**src/rtl/sqrt_seq_ctrl_if.sv**
```systemverilog
// Request/result handshake and arithmetic-unit bus for the sequential
// square-root controller. The controller takes the slave view: it receives
// start/radicand and the AU result, and drives status, results and AU operands.
interface sqrt_seq_ctrl_if #(
  parameter int W = 8
);
  logic             start;
  logic [W-1:0]     radicand;
  logic             busy;
  logic             done;
  logic [W/2-1:0]   root;
  logic [W/2:0]     rem;
  logic [W-1:0]     au_a;
  logic [W-1:0]     au_b;
  logic [1:0]       au_sel;
  logic [W-1:0]     au_out;

  modport master (
    output start, radicand, au_out,
    input  busy, done, root, rem, au_a, au_b, au_sel
  );

  modport slave (
    input  start, radicand, au_out,
    output busy, done, root, rem, au_a, au_b, au_sel
  );
endinterface

```
**src/rtl/sqrt_seq_ctrl.sv**
```systemverilog
// Sequential integer square root by odd-number subtraction. Every add and
// subtract is issued to an external 1-cycle-latency arithmetic unit; the only
// local arithmetic is the root counter increment and the underflow compare.
module sqrt_seq_ctrl #(
  parameter int W = 8
) (
  input  logic          clk,
  input  logic          rst_n,
  sqrt_seq_ctrl_if.slave bus
);
  localparam int OW = W / 2 + 1;  // odd-number register width
  localparam int RW = W / 2;      // root width

  localparam logic [1:0] SEL_ADD = 2'b00;
  localparam logic [1:0] SEL_SUB = 2'b10;

  typedef enum logic [2:0] {
    IDLE,
    SUB,
    SUB_CHK,
    ADD_CHK,
    DONE
  } state_t;

  state_t          state_reg, state_next;
  logic [W-1:0]    r_reg, r_next;
  logic [OW-1:0]   o_reg, o_next;
  logic [RW-1:0]   cnt_reg, cnt_next;
  logic [RW-1:0]   root_reg, root_next;
  logic [OW-1:0]   rem_reg, rem_next;
  logic [W-1:0]    au_a_c, au_b_c;
  logic [1:0]      au_sel_c;
  logic            underflow;

  // A wrapped subtract result is larger than the minuend it came from.
  assign underflow = (bus.au_out > r_reg);

  // State, working registers and held results.
  always_ff @(posedge clk or negedge rst_n) begin
    if (!rst_n) begin
      state_reg <= IDLE;
      r_reg     <= '0;
      o_reg     <= '0;
      cnt_reg   <= '0;
      root_reg  <= '0;
      rem_reg   <= '0;
    end else begin
      state_reg <= state_next;
      r_reg     <= r_next;
      o_reg     <= o_next;
      cnt_reg   <= cnt_next;
      root_reg  <= root_next;
      rem_reg   <= rem_next;
    end
  end

  // Next-state, working-register updates and AU operand/opcode drive.
  always_comb begin
    state_next = state_reg;
    r_next     = r_reg;
    o_next     = o_reg;
    cnt_next   = cnt_reg;
    root_next  = root_reg;
    rem_next   = rem_reg;
    au_a_c     = '0;
    au_b_c     = '0;
    au_sel_c   = SEL_ADD;
    unique case (state_reg)
      IDLE: begin
        if (bus.start) begin
          r_next     = bus.radicand;
          o_next     = OW'(1);
          cnt_next   = '0;
          state_next = SUB;
        end
      end
      SUB: begin
        au_a_c     = r_reg;
        au_b_c     = {{(W - OW){1'b0}}, o_reg};
        au_sel_c   = SEL_SUB;
        state_next = SUB_CHK;
      end
      SUB_CHK: begin
        if (underflow) begin
          // Results are loaded on the way into DONE so they appear with done.
          root_next  = cnt_reg;
          rem_next   = r_reg[OW-1:0];
          state_next = DONE;
        end else begin
          r_next     = bus.au_out;
          cnt_next   = cnt_reg + 1'b1;
          au_a_c     = {{(W - OW){1'b0}}, o_reg};
          au_b_c     = {{(W - 2){1'b0}}, 2'b10};
          au_sel_c   = SEL_ADD;
          state_next = ADD_CHK;
        end
      end
      ADD_CHK: begin
        o_next     = bus.au_out[OW-1:0];
        state_next = SUB;
      end
      DONE: begin
        state_next = IDLE;
      end
      default: begin
        state_next = IDLE;
      end
    endcase
  end

  assign bus.busy   = (state_reg != IDLE);
  assign bus.done   = (state_reg == DONE);
  assign bus.root   = root_reg;
  assign bus.rem    = rem_reg;
  assign bus.au_a   = au_a_c;
  assign bus.au_b   = au_b_c;
  assign bus.au_sel = au_sel_c;
endmodule

```
**src/flat_wrapper.sv**
```systemverilog
// flat-port wrapper written by rule: the top's interface ports become plain ports
module sqrt_seq_ctrl_flat 
#(
  parameter int W = 8
)
  (clk, rst_n, bus_start, bus_radicand, bus_au_out, bus_busy, bus_done, bus_root, bus_rem, bus_au_a, bus_au_b, bus_au_sel);
  sqrt_seq_ctrl_if #(.W(W)) bus_i ();
  input  logic clk;
  input  logic rst_n;
  input wire logic [$bits(bus_i.start)-1:0] bus_start;
  input wire logic [$bits(bus_i.radicand)-1:0] bus_radicand;
  input wire logic [$bits(bus_i.au_out)-1:0] bus_au_out;
  output wire logic [$bits(bus_i.busy)-1:0] bus_busy;
  output wire logic [$bits(bus_i.done)-1:0] bus_done;
  output wire logic [$bits(bus_i.root)-1:0] bus_root;
  output wire logic [$bits(bus_i.rem)-1:0] bus_rem;
  output wire logic [$bits(bus_i.au_a)-1:0] bus_au_a;
  output wire logic [$bits(bus_i.au_b)-1:0] bus_au_b;
  output wire logic [$bits(bus_i.au_sel)-1:0] bus_au_sel;
  assign bus_i.start = bus_start;
  assign bus_i.radicand = bus_radicand;
  assign bus_i.au_out = bus_au_out;
  assign bus_busy = bus_i.busy;
  assign bus_done = bus_i.done;
  assign bus_root = bus_i.root;
  assign bus_rem = bus_i.rem;
  assign bus_au_a = bus_i.au_a;
  assign bus_au_b = bus_i.au_b;
  assign bus_au_sel = bus_i.au_sel;
  sqrt_seq_ctrl #(.W(W)) u_core (.clk(clk), .rst_n(rst_n), .bus(bus_i));
endmodule
```
**config.mk**
```make
export PLATFORM = ihp-sg13g2
export DESIGN_NAME = sqrt_seq_ctrl_flat
export DESIGN_NICKNAME = d
export VERILOG_FILES = /design/src/rtl/sqrt_seq_ctrl_if.sv /design/src/rtl/sqrt_seq_ctrl.sv /design/src/flat_wrapper.sv
export SDC_FILE = /design/constraint.sdc
export NUM_CORES = 1
export LEC_CHECK = 0
export BUFFER_PORTS_ARGS = -buffer_cell sg13g2_buf_2
export CAP_MARGIN = 15
export CORE_AREA = 20 20 94 97
export CTS_CLUSTER_DIAMETER = 120
export DETAILED_ROUTE_END_ITERATION = 10
export DIE_AREA = 0 0 114 117
export PLACE_DENSITY = 0.9
export SYNTH_ARGS = -nofsm -noshare
export SYNTH_HDL_FRONTEND = slang
export SYNTH_SLANG_ARGS = --single-unit
```
**constraint.sdc**
```tcl
create_clock -name clk -period 3.9 [get_ports clk]
set_input_delay 0.585 -clock clk [delete_from_list [all_inputs] [get_ports clk]]
set_output_delay 0.585 -clock clk [all_outputs]
set_load 0.02 [all_outputs]
```
### Yosys cells after proc, flatten, opt, wreduce, memory -nomap -nowiden

Cells that the tools add are included.

| operators by class | value |
|---|---|
| order comparisons | 1 |
| multiplexer cells | 16 |
| equal/unequal tests | 6 |
| $add $sub $neg | 1 |
| reduce and logical (&&, ||, !) cells | 7 |

Operators with widths:

| operator | count |
|---|---|
| 8-bit one-hot mux with 2 select lines | 3 |
| 8-bit 2-to-1 mux | 2 |
| 3-bit one-hot mux with 4 select lines | 1 |
| 5-bit 2-to-1 mux | 2 |
| 5-bit one-hot mux with 2 select lines | 1 |
| 8-bit greater-than comparator | 1 |
| 4-bit 2-to-1 mux | 2 |
| 4-bit one-hot mux with 2 select lines | 1 |
| 3-bit by 2-bit == test with 1-bit output (second input constant) | 2 |
| 3-bit 2-to-1 mux | 2 |
| 4-bit by 1-bit adder with 4-bit output (second input constant) | 1 |
| 2-bit 2-to-1 mux | 2 |
| 2-bit != test (second input constant) | 2 |
| 2-bit AND reduction | 2 |
| 2-bit nonzero test | 2 |
| 3-bit by 1-bit == test with 1-bit output (second input constant) | 1 |
| 3-bit == test (second input constant) | 1 |
| 3-bit logical NOT | 1 |
| 3-bit AND reduction | 1 |
| 3-bit nonzero test | 1 |

| storage, ports and cells | value |
|---|---|
| logic and storage cells | 37 |
| output and inout bits | 29 |
| bits of input ports | 19 |
| flip-flop bits (word level) | 29 |

### Depth between registers and ports, before layout

Gate-level depths: netlist of run 1.

| logic depth | value |
|---|---|
| depth in word-level cells | 3 |
| depth in mapped cells | 8 |
| depth with buffers taken out | 6 |

### Worst setup path after synthesis of run 1

OpenSTA, ideal clock, no wires.

| timing | value |
|---|---|
| path type | input-to-output |
| start | input bus_au_out[4] |
| end | output bus_au_a[0] |
| data required time | 3.315 ns |
| path buffers | 1 |
| arrival | 1.412 ns |
| stages | 7 |
| slack | 1.903 ns |
| path through | xor2_1 nor4_1 nand3_1 a221oi_1 buf_4 nor2_2 a21o_1 |

| on the way | value |
|---|---|
| cells in the longest elaborated chain, start to end | 3 |

RTL lines:

| what | RTL line | RTL |
|---|---|---|
| from (decl) | flat_wrapper.sv:12 | `input wire logic [$bits(bus_i.au_out)-1:0] bus_au_out;` |
| 8-bit greater-than comparator | sqrt_seq_ctrl.sv:36 | `assign underflow = (bus.au_out > r_reg);` |
| 5-bit 2-to-1 mux | sqrt_seq_ctrl.sv:84 | `if (underflow) begin` |
| 8-bit one-hot mux with 2 select lines | sqrt_seq_ctrl.sv:68 | `unique case (state_reg)` |
| to (decl) | flat_wrapper.sv:17 | `output wire logic [$bits(bus_i.au_a)-1:0] bus_au_a;` |

Every way passes these cells.

### Final worst setup path of run 1

| timing | value |
|---|---|
| start | input bus_au_out[4] |
| end | output bus_au_a[2] |

Same word-level chain as after synthesis.

==> metrics.txt, run 1 <==
routed len/inst 25.0 um; Max IR drop VDD 2400 uV; pwr/cell area 379 mW/mm2; setup_tns 0 ns; # placed instances 226; GRT Residual Overflow 0; synthesized area 0.00305 mm2; f_max 0.441 GHz; synthesis-stage register bit count 29; share of cells above drive strength 1 0.223; Hold Buf Count CTS 0; max cap viols 0; top-area cell type share of the netlist area 0.466; WP buf/inv 2; IO Pins 48; clk_skew 0.00576 ns; fin crit share 0.582; DR DRC count 0; CP Launch Type input pin; Clock Latency Late Sink 0.22 ns; sequential share of power 0.494; Lkg Pwr 124 nW; CP max FO 8; port buffer count 43; TritonCTS clock tree built; drt first-iter violations 68; vias in the first global route 1,450; final setup fails 0; crit-path most repeated cell buf_2; number of flip-flops in the largest register 8; CTS Buf Count 9; CTS sink cnt 29; critical path's slowest cell nor4_1; Rows 19; Hold WS 0.312 ns; Clk pwr share 0.114; die area 0.0133 mm2; largest net degree at the start of global routing 9; Non-Filler Instances 238; status complete, no violations; diode count 0; layout net count 256; Worst slew margin 0.771; RSZ-0062 raised after global routing false; Netlist cell types 26; top_reg_cell synth dfrbpq_1; total track usage 0.0672; Cells after Synth 179; first-pass GRT wire length 9710 um; CTS resizes 0; H-tree depth 3; delay of the slowest critical-path stage 0.22 ns; Crit path max-delay family simple AND/OR/NAND/NOR gates; combinational power share 0.392; Starting Density 0.578; clock buffer depth 2; post-CTS setup buffers 0; final hold vios 0; CTS root buffer buf_4; Die X 114 um; Crit path required time 3.31 ns; final WL 5960 um; initial antenna violation count 0; Switching Power 0.000423 W; routability cong. 0.524; top cells by area, synth dfrbpq_1, mux2_1, and2_1; switching part of the total 0.310; CP Capture Type output port; min-delay worst type register to register; Core ar. 0.00527 mm2; vias per inst 5.86; WS Path Type input pin to output port; Top Usage Layer GRT Metal2; CP arrival 1.68 ns; n_taps 0; total iterations of the first detailed-routing run 4; CTS clk-pin slew, worst paths 0.04 ns; Metal2 Track Usage GR 0.179; Slew @ Worst Pin 0.575 ns; area delta synth->final 17.8%; Yosys top cell by area dfrbpq_1; Int Pwr 0.000940 W; worst-path cell chain buf_2, xor2_1, nor4_1, nand3_1, a221oi_1, nor2_2, a21o_1, buf_2; post-route antenna net violation count 0; min Tclk post-route 2.27 ns; total number of vias 1,395; synth warn 1; Metal3 usage 0.0979; Die Span Y 117 um; Metal4 Usage GRT 0; Post-DP HPWL 4820 um; max-fanout violation count 0; syn_area_per_cell 17.0 um2; sequential-to-total area share from yosys stat 0.466; Slew Limit Fails 0
-- power groups by stage --
stage	registers [W]	logic (W)	clock network (W)
2_1_floorplan	0.000672	0.000372	0
3_3_place_gp	0.000675	0.000522	0
3_5_place_dp	0.000679	0.000537	0
4_1_cts	0.000675	0.000540	0.000160
5_1_grt	0.000688	0.000589	0.000174
6_report	0.000673	0.000534	0.000156
-- Yosys cell counts, types with 5 or more instances --
library cell and number:
a21o_1 7, o21ai_1 14, buf_1 7, nand2b_1 5, mux2_1 25, nand2_1 11, nor2_1 7, inv_1 13
nor3_1 5, dfrbpq_1 29, and2_1 16
-- routing by layer --
layer	wire [um]	part of all wire
Metal2	3380	0.57
Metal3	2420	0.41
Metal4	152	0.026
Metal5	0	0
-- per-stage QoR --
step                      power, W  utilization  worst slack, ns  area, um2
after floorplan            0.00104            -             1.90       3070
after global placement     0.00120        0.654             1.63       3450
after detailed placement   0.00122        0.654             1.63       3450
after CTS                  0.00137        0.681             1.62       3590
after global routing       0.00145        0.681             1.52       3590
final                      0.00136        0.681             1.63       3590
-- worst paths after layout --
path | from | end | slack [ns] | cells after the start
worst min-delay path | u_core.state_reg[2] | u_core.state_reg[0] | 0.31 | 1
worst min register to register | u_core.state_reg[2] | u_core.state_reg[0] | 0.31 | 1
min in group asynchronous | rst_n | u_core.state_reg[2] | 0.58 | 1
max in group asynchronous | rst_n | u_core.bus.root[0] | 2.68 | 4
worst max-delay path | bus_au_out[4] | bus_au_a[2] | 1.63 | 8
worst max register to register | u_core.r_reg[0] | u_core.bus.root[0] | 2.05 | 8
-- layout by cell type, fill, tap and decap left out, types with 5 or more instances in the layout --
| cell type | n |
|---|---|
| nand2_1 | 11 |
| nor3_1 | 5 |
| buf_1 | 11 |
| dfrbpq_1 | 29 |
| and2_1 | 16 |
| buf_2 | 43 |
| a21o_1 | 7 |
| nand2b_1 | 5 |
| nor2_1 | 7 |
| o21ai_1 | 14 |
| inv_1 | 16 |
| mux2_1 | 25 |
| buf_4 | 9 |
-- kinds of logic (layout without fill, tap and decap cells) --
family | after synthesis | in the layout | synth area share
compound gates | 32 | 32 | 0.113
mux | 25 | 25 | 0.149
simple gates | 61 | 61 | 0.178
flops | 29 | 29 | 0.466
other cells | 1 | 4 | 0.00238
xor+xnor | 8 | 8 | 0.0381
buf+inv | 23 | 79 | 0.0541
-- layout make-up --
type	count	area, um2
fill	265	1680
multi-input combinational	126	1460
sequential	29	1420
timing repair buffer	54	470
clock buffer	9	131
inverter	13	70.8
tie	4	29.0
clock inverter	3	16.3
No activity file was read; power rests on OpenSTA's default activity.
==> inputs of run 2 (changes only) <==
CORE_AREA = 20 20 97 100   (was 20 20 94 97)
DIE_AREA = 0 0 117 120   (was 0 0 114 117)
PLACE_DENSITY = 0.84   (was 0.9)
clock period = 2.26 ns   (was 3.9 ns; I/O delays follow)
==> run 2 against run 1 <==
Worst setup slack worse by 1.2 ns. Clock skew down 0.0020 ns. Critical endpoint is now bus_au_a[1]. Flip-flop and latch count did not move. Largest cell class unchanged. Design area about the same. Sequential share of layout area barely moved. Power is 73% higher.
==> metrics.txt, run 2 (synthesis results as in run 1) <==
status complete, no violations; largest net degree at the start of global routing 9; drt first-iter violations 105; vias in the first global route 1,457; fill count 308; pwr/cell area 657 mW/mm2; Crit path required time 1.92 ns; Worst R2R Start u_core.r_reg[0]; commonest non-fill, non-tap cell in the layout buf_2; CTS clk-pin slew, worst paths 0.04 ns; clock buffer depth 2; R2R setup slack 0.48 ns; Slew Limit Fails 0; CTS sink cnt 29; Layout Utilization 0.619; Worst slew margin 0.852; Max IR drop VDD 4420 uV; reg2reg end u_core.bus.root[2]; routed len/inst 25.2 um; CP arrival 1.54 ns; final hold vios 0; GRT Residual Overflow 0; routability cong. 0.520; port buffer count 43; WS Path Type register to output port; first-pass GRT wire length 9420 um; max-fanout violation count 0; Metal4 routed WL 182 um; n_taps 0; IO Pins 48; fin crit share 0.829; min-delay worst type register to register; CTS Buf Count 9; H-tree depth 3; Worst R2R Path Depth 8; Post-DP Area 0.00345 mm2; CP max FO 8; die area 0.0140 mm2; number of flip-flops in the largest register 8; Lkg Pwr 159 nW; Rows 20; share of cells above drive strength 1 0.227; post-route antenna net violation count 0; final total power 0.00236 W; Hold Path Depth 2; CP Launch Type register; Post-DP HPWL 4720 um; HP Start u_core.o_reg[2]; clk_skew 0.00371 ns; area delta synth->final 17.9%; Core ar. 0.00581 mm2; f_max 0.534 GHz; Slew @ Worst Pin 0.371 ns; diode count 0; total number of vias 1,422; WL Metal3 2500 um; RSZ-0062 raised after global routing false; initial antenna violation count 0; highest-count cells in the layout ignoring fill and taps buf_2, dfrbpq_1, mux2_1; end of the worst hold path u_core.o_reg[2]; DR top layer Metal5; Hold Buf Count CTS 0; wl on Metal2 3320 um; setup_tns 0 ns; post-CTS setup buffers 0; CTS resizes 0; Hold WS 0.313 ns; TritonCTS clock tree built; total track usage 0.0625; layout net count 256; vias per inst 5.97; final setup fails 0; CTS root buffer buf_4; Die X 117 um; Starting Density 0.525; max cap viols 0; CP Capture Type output port; DR DRC count 0; Clock Latency Late Sink 0.21 ns; final WL 6000 um; total iterations of the first detailed-routing run 4; Die Span Y 120 um; design area 0.00360 mm2; min Tclk post-route 1.87 ns
run 2: critical path, stage by stage (launching register included):
cell and delay, ns:
dfrbpq_1 0.24, xor2_1 0.13, nor4_1 0.22, nand3_1 0.12, a221oi_1 0.20, nor2_2 0.17, a21o_1 0.15, buf_2 0.10
run 2: worst max path at each step:
stage,start,end,slack [ns],cells past startpoint
final,u_core.r_reg[4],bus_au_a[1],0.39,7
after CTS,u_core.r_reg[4],bus_au_a[1],0.38,7
after floorplan,bus_au_out[4],bus_au_a[0],0.75,7
after detailed placement,bus_au_out[4],u_core.bus.root[2],0.31,9
after global placement,bus_au_out[4],u_core.bus.root[0],0.33,9
after global routing,u_core.r_reg[4],bus_au_a[3],0.20,7
run 2: stage by stage:
step / std cells / worst slack [ns]
floorplan: 182 / 0.755
global placement: 226 / 0.330
detailed placement: 226 / 0.312
CTS: 238 / 0.381
global route: 238 / 0.198
finish: 238 / 0.386
run 2: final cells by class:
class                   count  area, um2  share of cell area
flip-flops and latches     29       1420               0.395
clock inverters             3       16.3             0.00454
clock buffers               9        131              0.0363
multi-input cells         126       1460               0.405
inverters                  13       70.8              0.0197
tie cells                   4       29.0             0.00807
repair buffers             54        472               0.131
run 2: power breakdown:
| part | switching, W | total [W] | internal (W) |
|---|---|---|---|
| logic | 0.000465 | 0.000921 | 0.000456 |
| clock network | 0.000127 | 0.000276 | 0.000149 |
| registers | 0.000146 | 0.00116 | 0.00102 |
run 2: routing by layer:
metal | vias to the layer above | GRT usage
Metal5 | - | 0
Metal4 | 2 | 0.00278
Metal3 | 32 | 0.0900
Metal2 | 641 | 0.169
Metal1 | 747 | -
==> inputs of run 3 (changes only) <==
CORE_AREA = 20 20 101 104   (was 20 20 97 100)
DIE_AREA = 0 0 121 124   (was 0 0 117 120)
PLACE_DENSITY = 0.8   (was 0.84)
clock period = 1.7 ns   (was 2.26 ns; I/O delays follow)
==> run 3 against run 2 <==
Critical path depth is the same. Worst hold slack lost 0.031 ns. Worst setup slack worse by 0.28 ns. Largest power group unchanged. Clock-buffer cell count did not move. Routed wire length is 1.0% higher. Power rose by 34%. Register-to-register slack got worse by 0.25 ns.
==> metrics.txt, run 3 (synthesis results as in run 1) <==
status complete, no violations; final total power 0.00318 W; CTS clk-pin slew, worst paths 0.04 ns; final WL 6060 um; Lkg Pwr 189 nW; layout net count 262; Setup WS post-layout 0.103 ns; Post-DP Area 0.00349 mm2; WS Path Type register to output port; sequential share of power 0.485; TritonCTS clock tree built; first-pass GRT wire length 9410 um; Starting Density 0.476; Slew @ Worst Pin 0.217 ns; commonest non-fill, non-tap cell in the layout buf_2; final hold vios 0; Metal4 Usage GRT 0.000927; setup slack at placement 0.0439 ns; Core ar. 0.00640 mm2; RSZ-0062 raised after global routing false; DR DRC count 0; design area 0.00367 mm2; total iterations of the first detailed-routing run 4; clock buffer depth 2; fill count 358; Worst R2R Path Depth 8; max cap viols 0; CP Capture Type output port; CP Launch Type register; share of cells above drive strength 1 0.254; Switching Power 0.000986 W; CP arrival 1.34 ns; switching part of the total 0.310; clk_skew 0.00439 ns; min-delay worst type input pin to async pin; vias per inst 5.71; Top Usage Layer GRT Metal2; number of flip-flops in the largest register 8; total number of vias 1,393; CTS Buf Count 9; die area 0.0150 mm2; GRT Residual Overflow 0; highest-count cells in the layout ignoring fill and taps buf_2, mux2_1, dfrbpq_1; Die X 121 um; total track usage 0.0592; Reg area 0.00143 mm2; Clock Latency Late Sink 0.22 ns; CP max FO 7; diode count 0; H-tree depth 3; CTS root buffer buf_4; Worst Setup SP u_core.r_reg[4]; Crit path required time 1.44 ns; Int Pwr 0.00219 W; combinational power share 0.401; Rows 21; area delta synth->final 20.4%; Worst R2R Start u_core.r_reg[4]; vias in the first global route 1,496; fin crit share 0.940; CTS sink cnt 29; max-fanout violation count 0; area occupied by multi-input gates 0.00148 mm2; initial antenna violation count 0; setup_tns 0 ns; Die Span Y 124 um; routability cong. 0.504; Post-DP HPWL 4760 um; post-route antenna net violation count 0; drt first-iter violations 71; Max IR drop VDD 8230 uV; routed len/inst 24.8 um; port buffer count 43; pwr/cell area 865 mW/mm2; n_taps 0; Slew Limit Fails 0; largest net degree at the start of global routing 9; f_max 0.626 GHz; final setup fails 0; IO Pins 48; Worst slew margin 0.913; Metal3 usage 0.0949; Clk pwr share 0.114; min Tclk post-route 1.60 ns; Metal2 Track Usage GR 0.146
==> run 3: area by class of cell <==
cell class              instances  area share
multi-input cells             126       0.403
flip-flops and latches         29       0.389
repair buffers                 60       0.141
clock buffers                   9      0.0356
inverters                      13      0.0193
tie cells                       4     0.00791
clock inverters                 3     0.00445
==> run 3: worst paths after layout <==
check	endpoint	slack (ns)
setup / recovery	bus_au_a[3]	0.10
hold / removal	u_core.o_reg[1]	0.28
setup reg to reg	u_core.r_reg[5]	0.23
hold reg to reg	u_core.o_reg[4]	0.31
max in group asynchronous	u_core.bus.root[3]	0.95
min in group clk	u_core.r_reg[1]	0.31
==> run 3: power by group through the flow <==
stage / clock network, W / logic, W / registers, W
after global routing: 0.000402 / 0.00140 / 0.00157
after global placement: 0 / 0.00125 / 0.00153
final: 0.000363 / 0.00127 / 0.00154
after CTS: 0.000373 / 0.00128 / 0.00153
after floorplan: 0 / 0.000854 / 0.00154
after detailed placement: 0 / 0.00127 / 0.00154
==> run 3: per-layer routing <==
| metal | vias to the layer above | wire length [um] |
|---|---|---|
| Metal1 | 762 | - |
| Metal2 | 606 | 3290 |
| Metal3 | 25 | 2640 |
| Metal4 | 0 | 130 |
| Metal5 | - | 0 |
==> run 3: timing repair <==
| action | in CTS | in global routing |
|---|---|---|
| resized for setup | 1 | 6 |
| setup endpoints to repair | 6 | 6 |
| pin swaps | 1 | 5 |
| endpoints found under the hold margin | 0 | 0 |
| cloned | 0 | 0 |
| setup buffers | 1 | 0 |
| hold buffers | 0 | 0 |
==> run 3: critical path, stage by stage, from the launching register on <==
cell and delay [ns]:
dfrbpq_2 0.21, xor2_1 0.12, nor4_2 0.18, nand3_1 0.11, a221oi_1 0.14, nor2_2 0.13, a21o_1 0.14, buf_2 0.10
==> run 3: stage by stage <==
stage	hold slack [ns]	utilization	instances
after floorplan	0.270	-	182
after global placement	0.300	0.545	231
after detailed placement	0.302	0.545	231
after CTS	0.272	0.571	244
after global routing	0.267	0.574	244
final	0.282	0.574	244
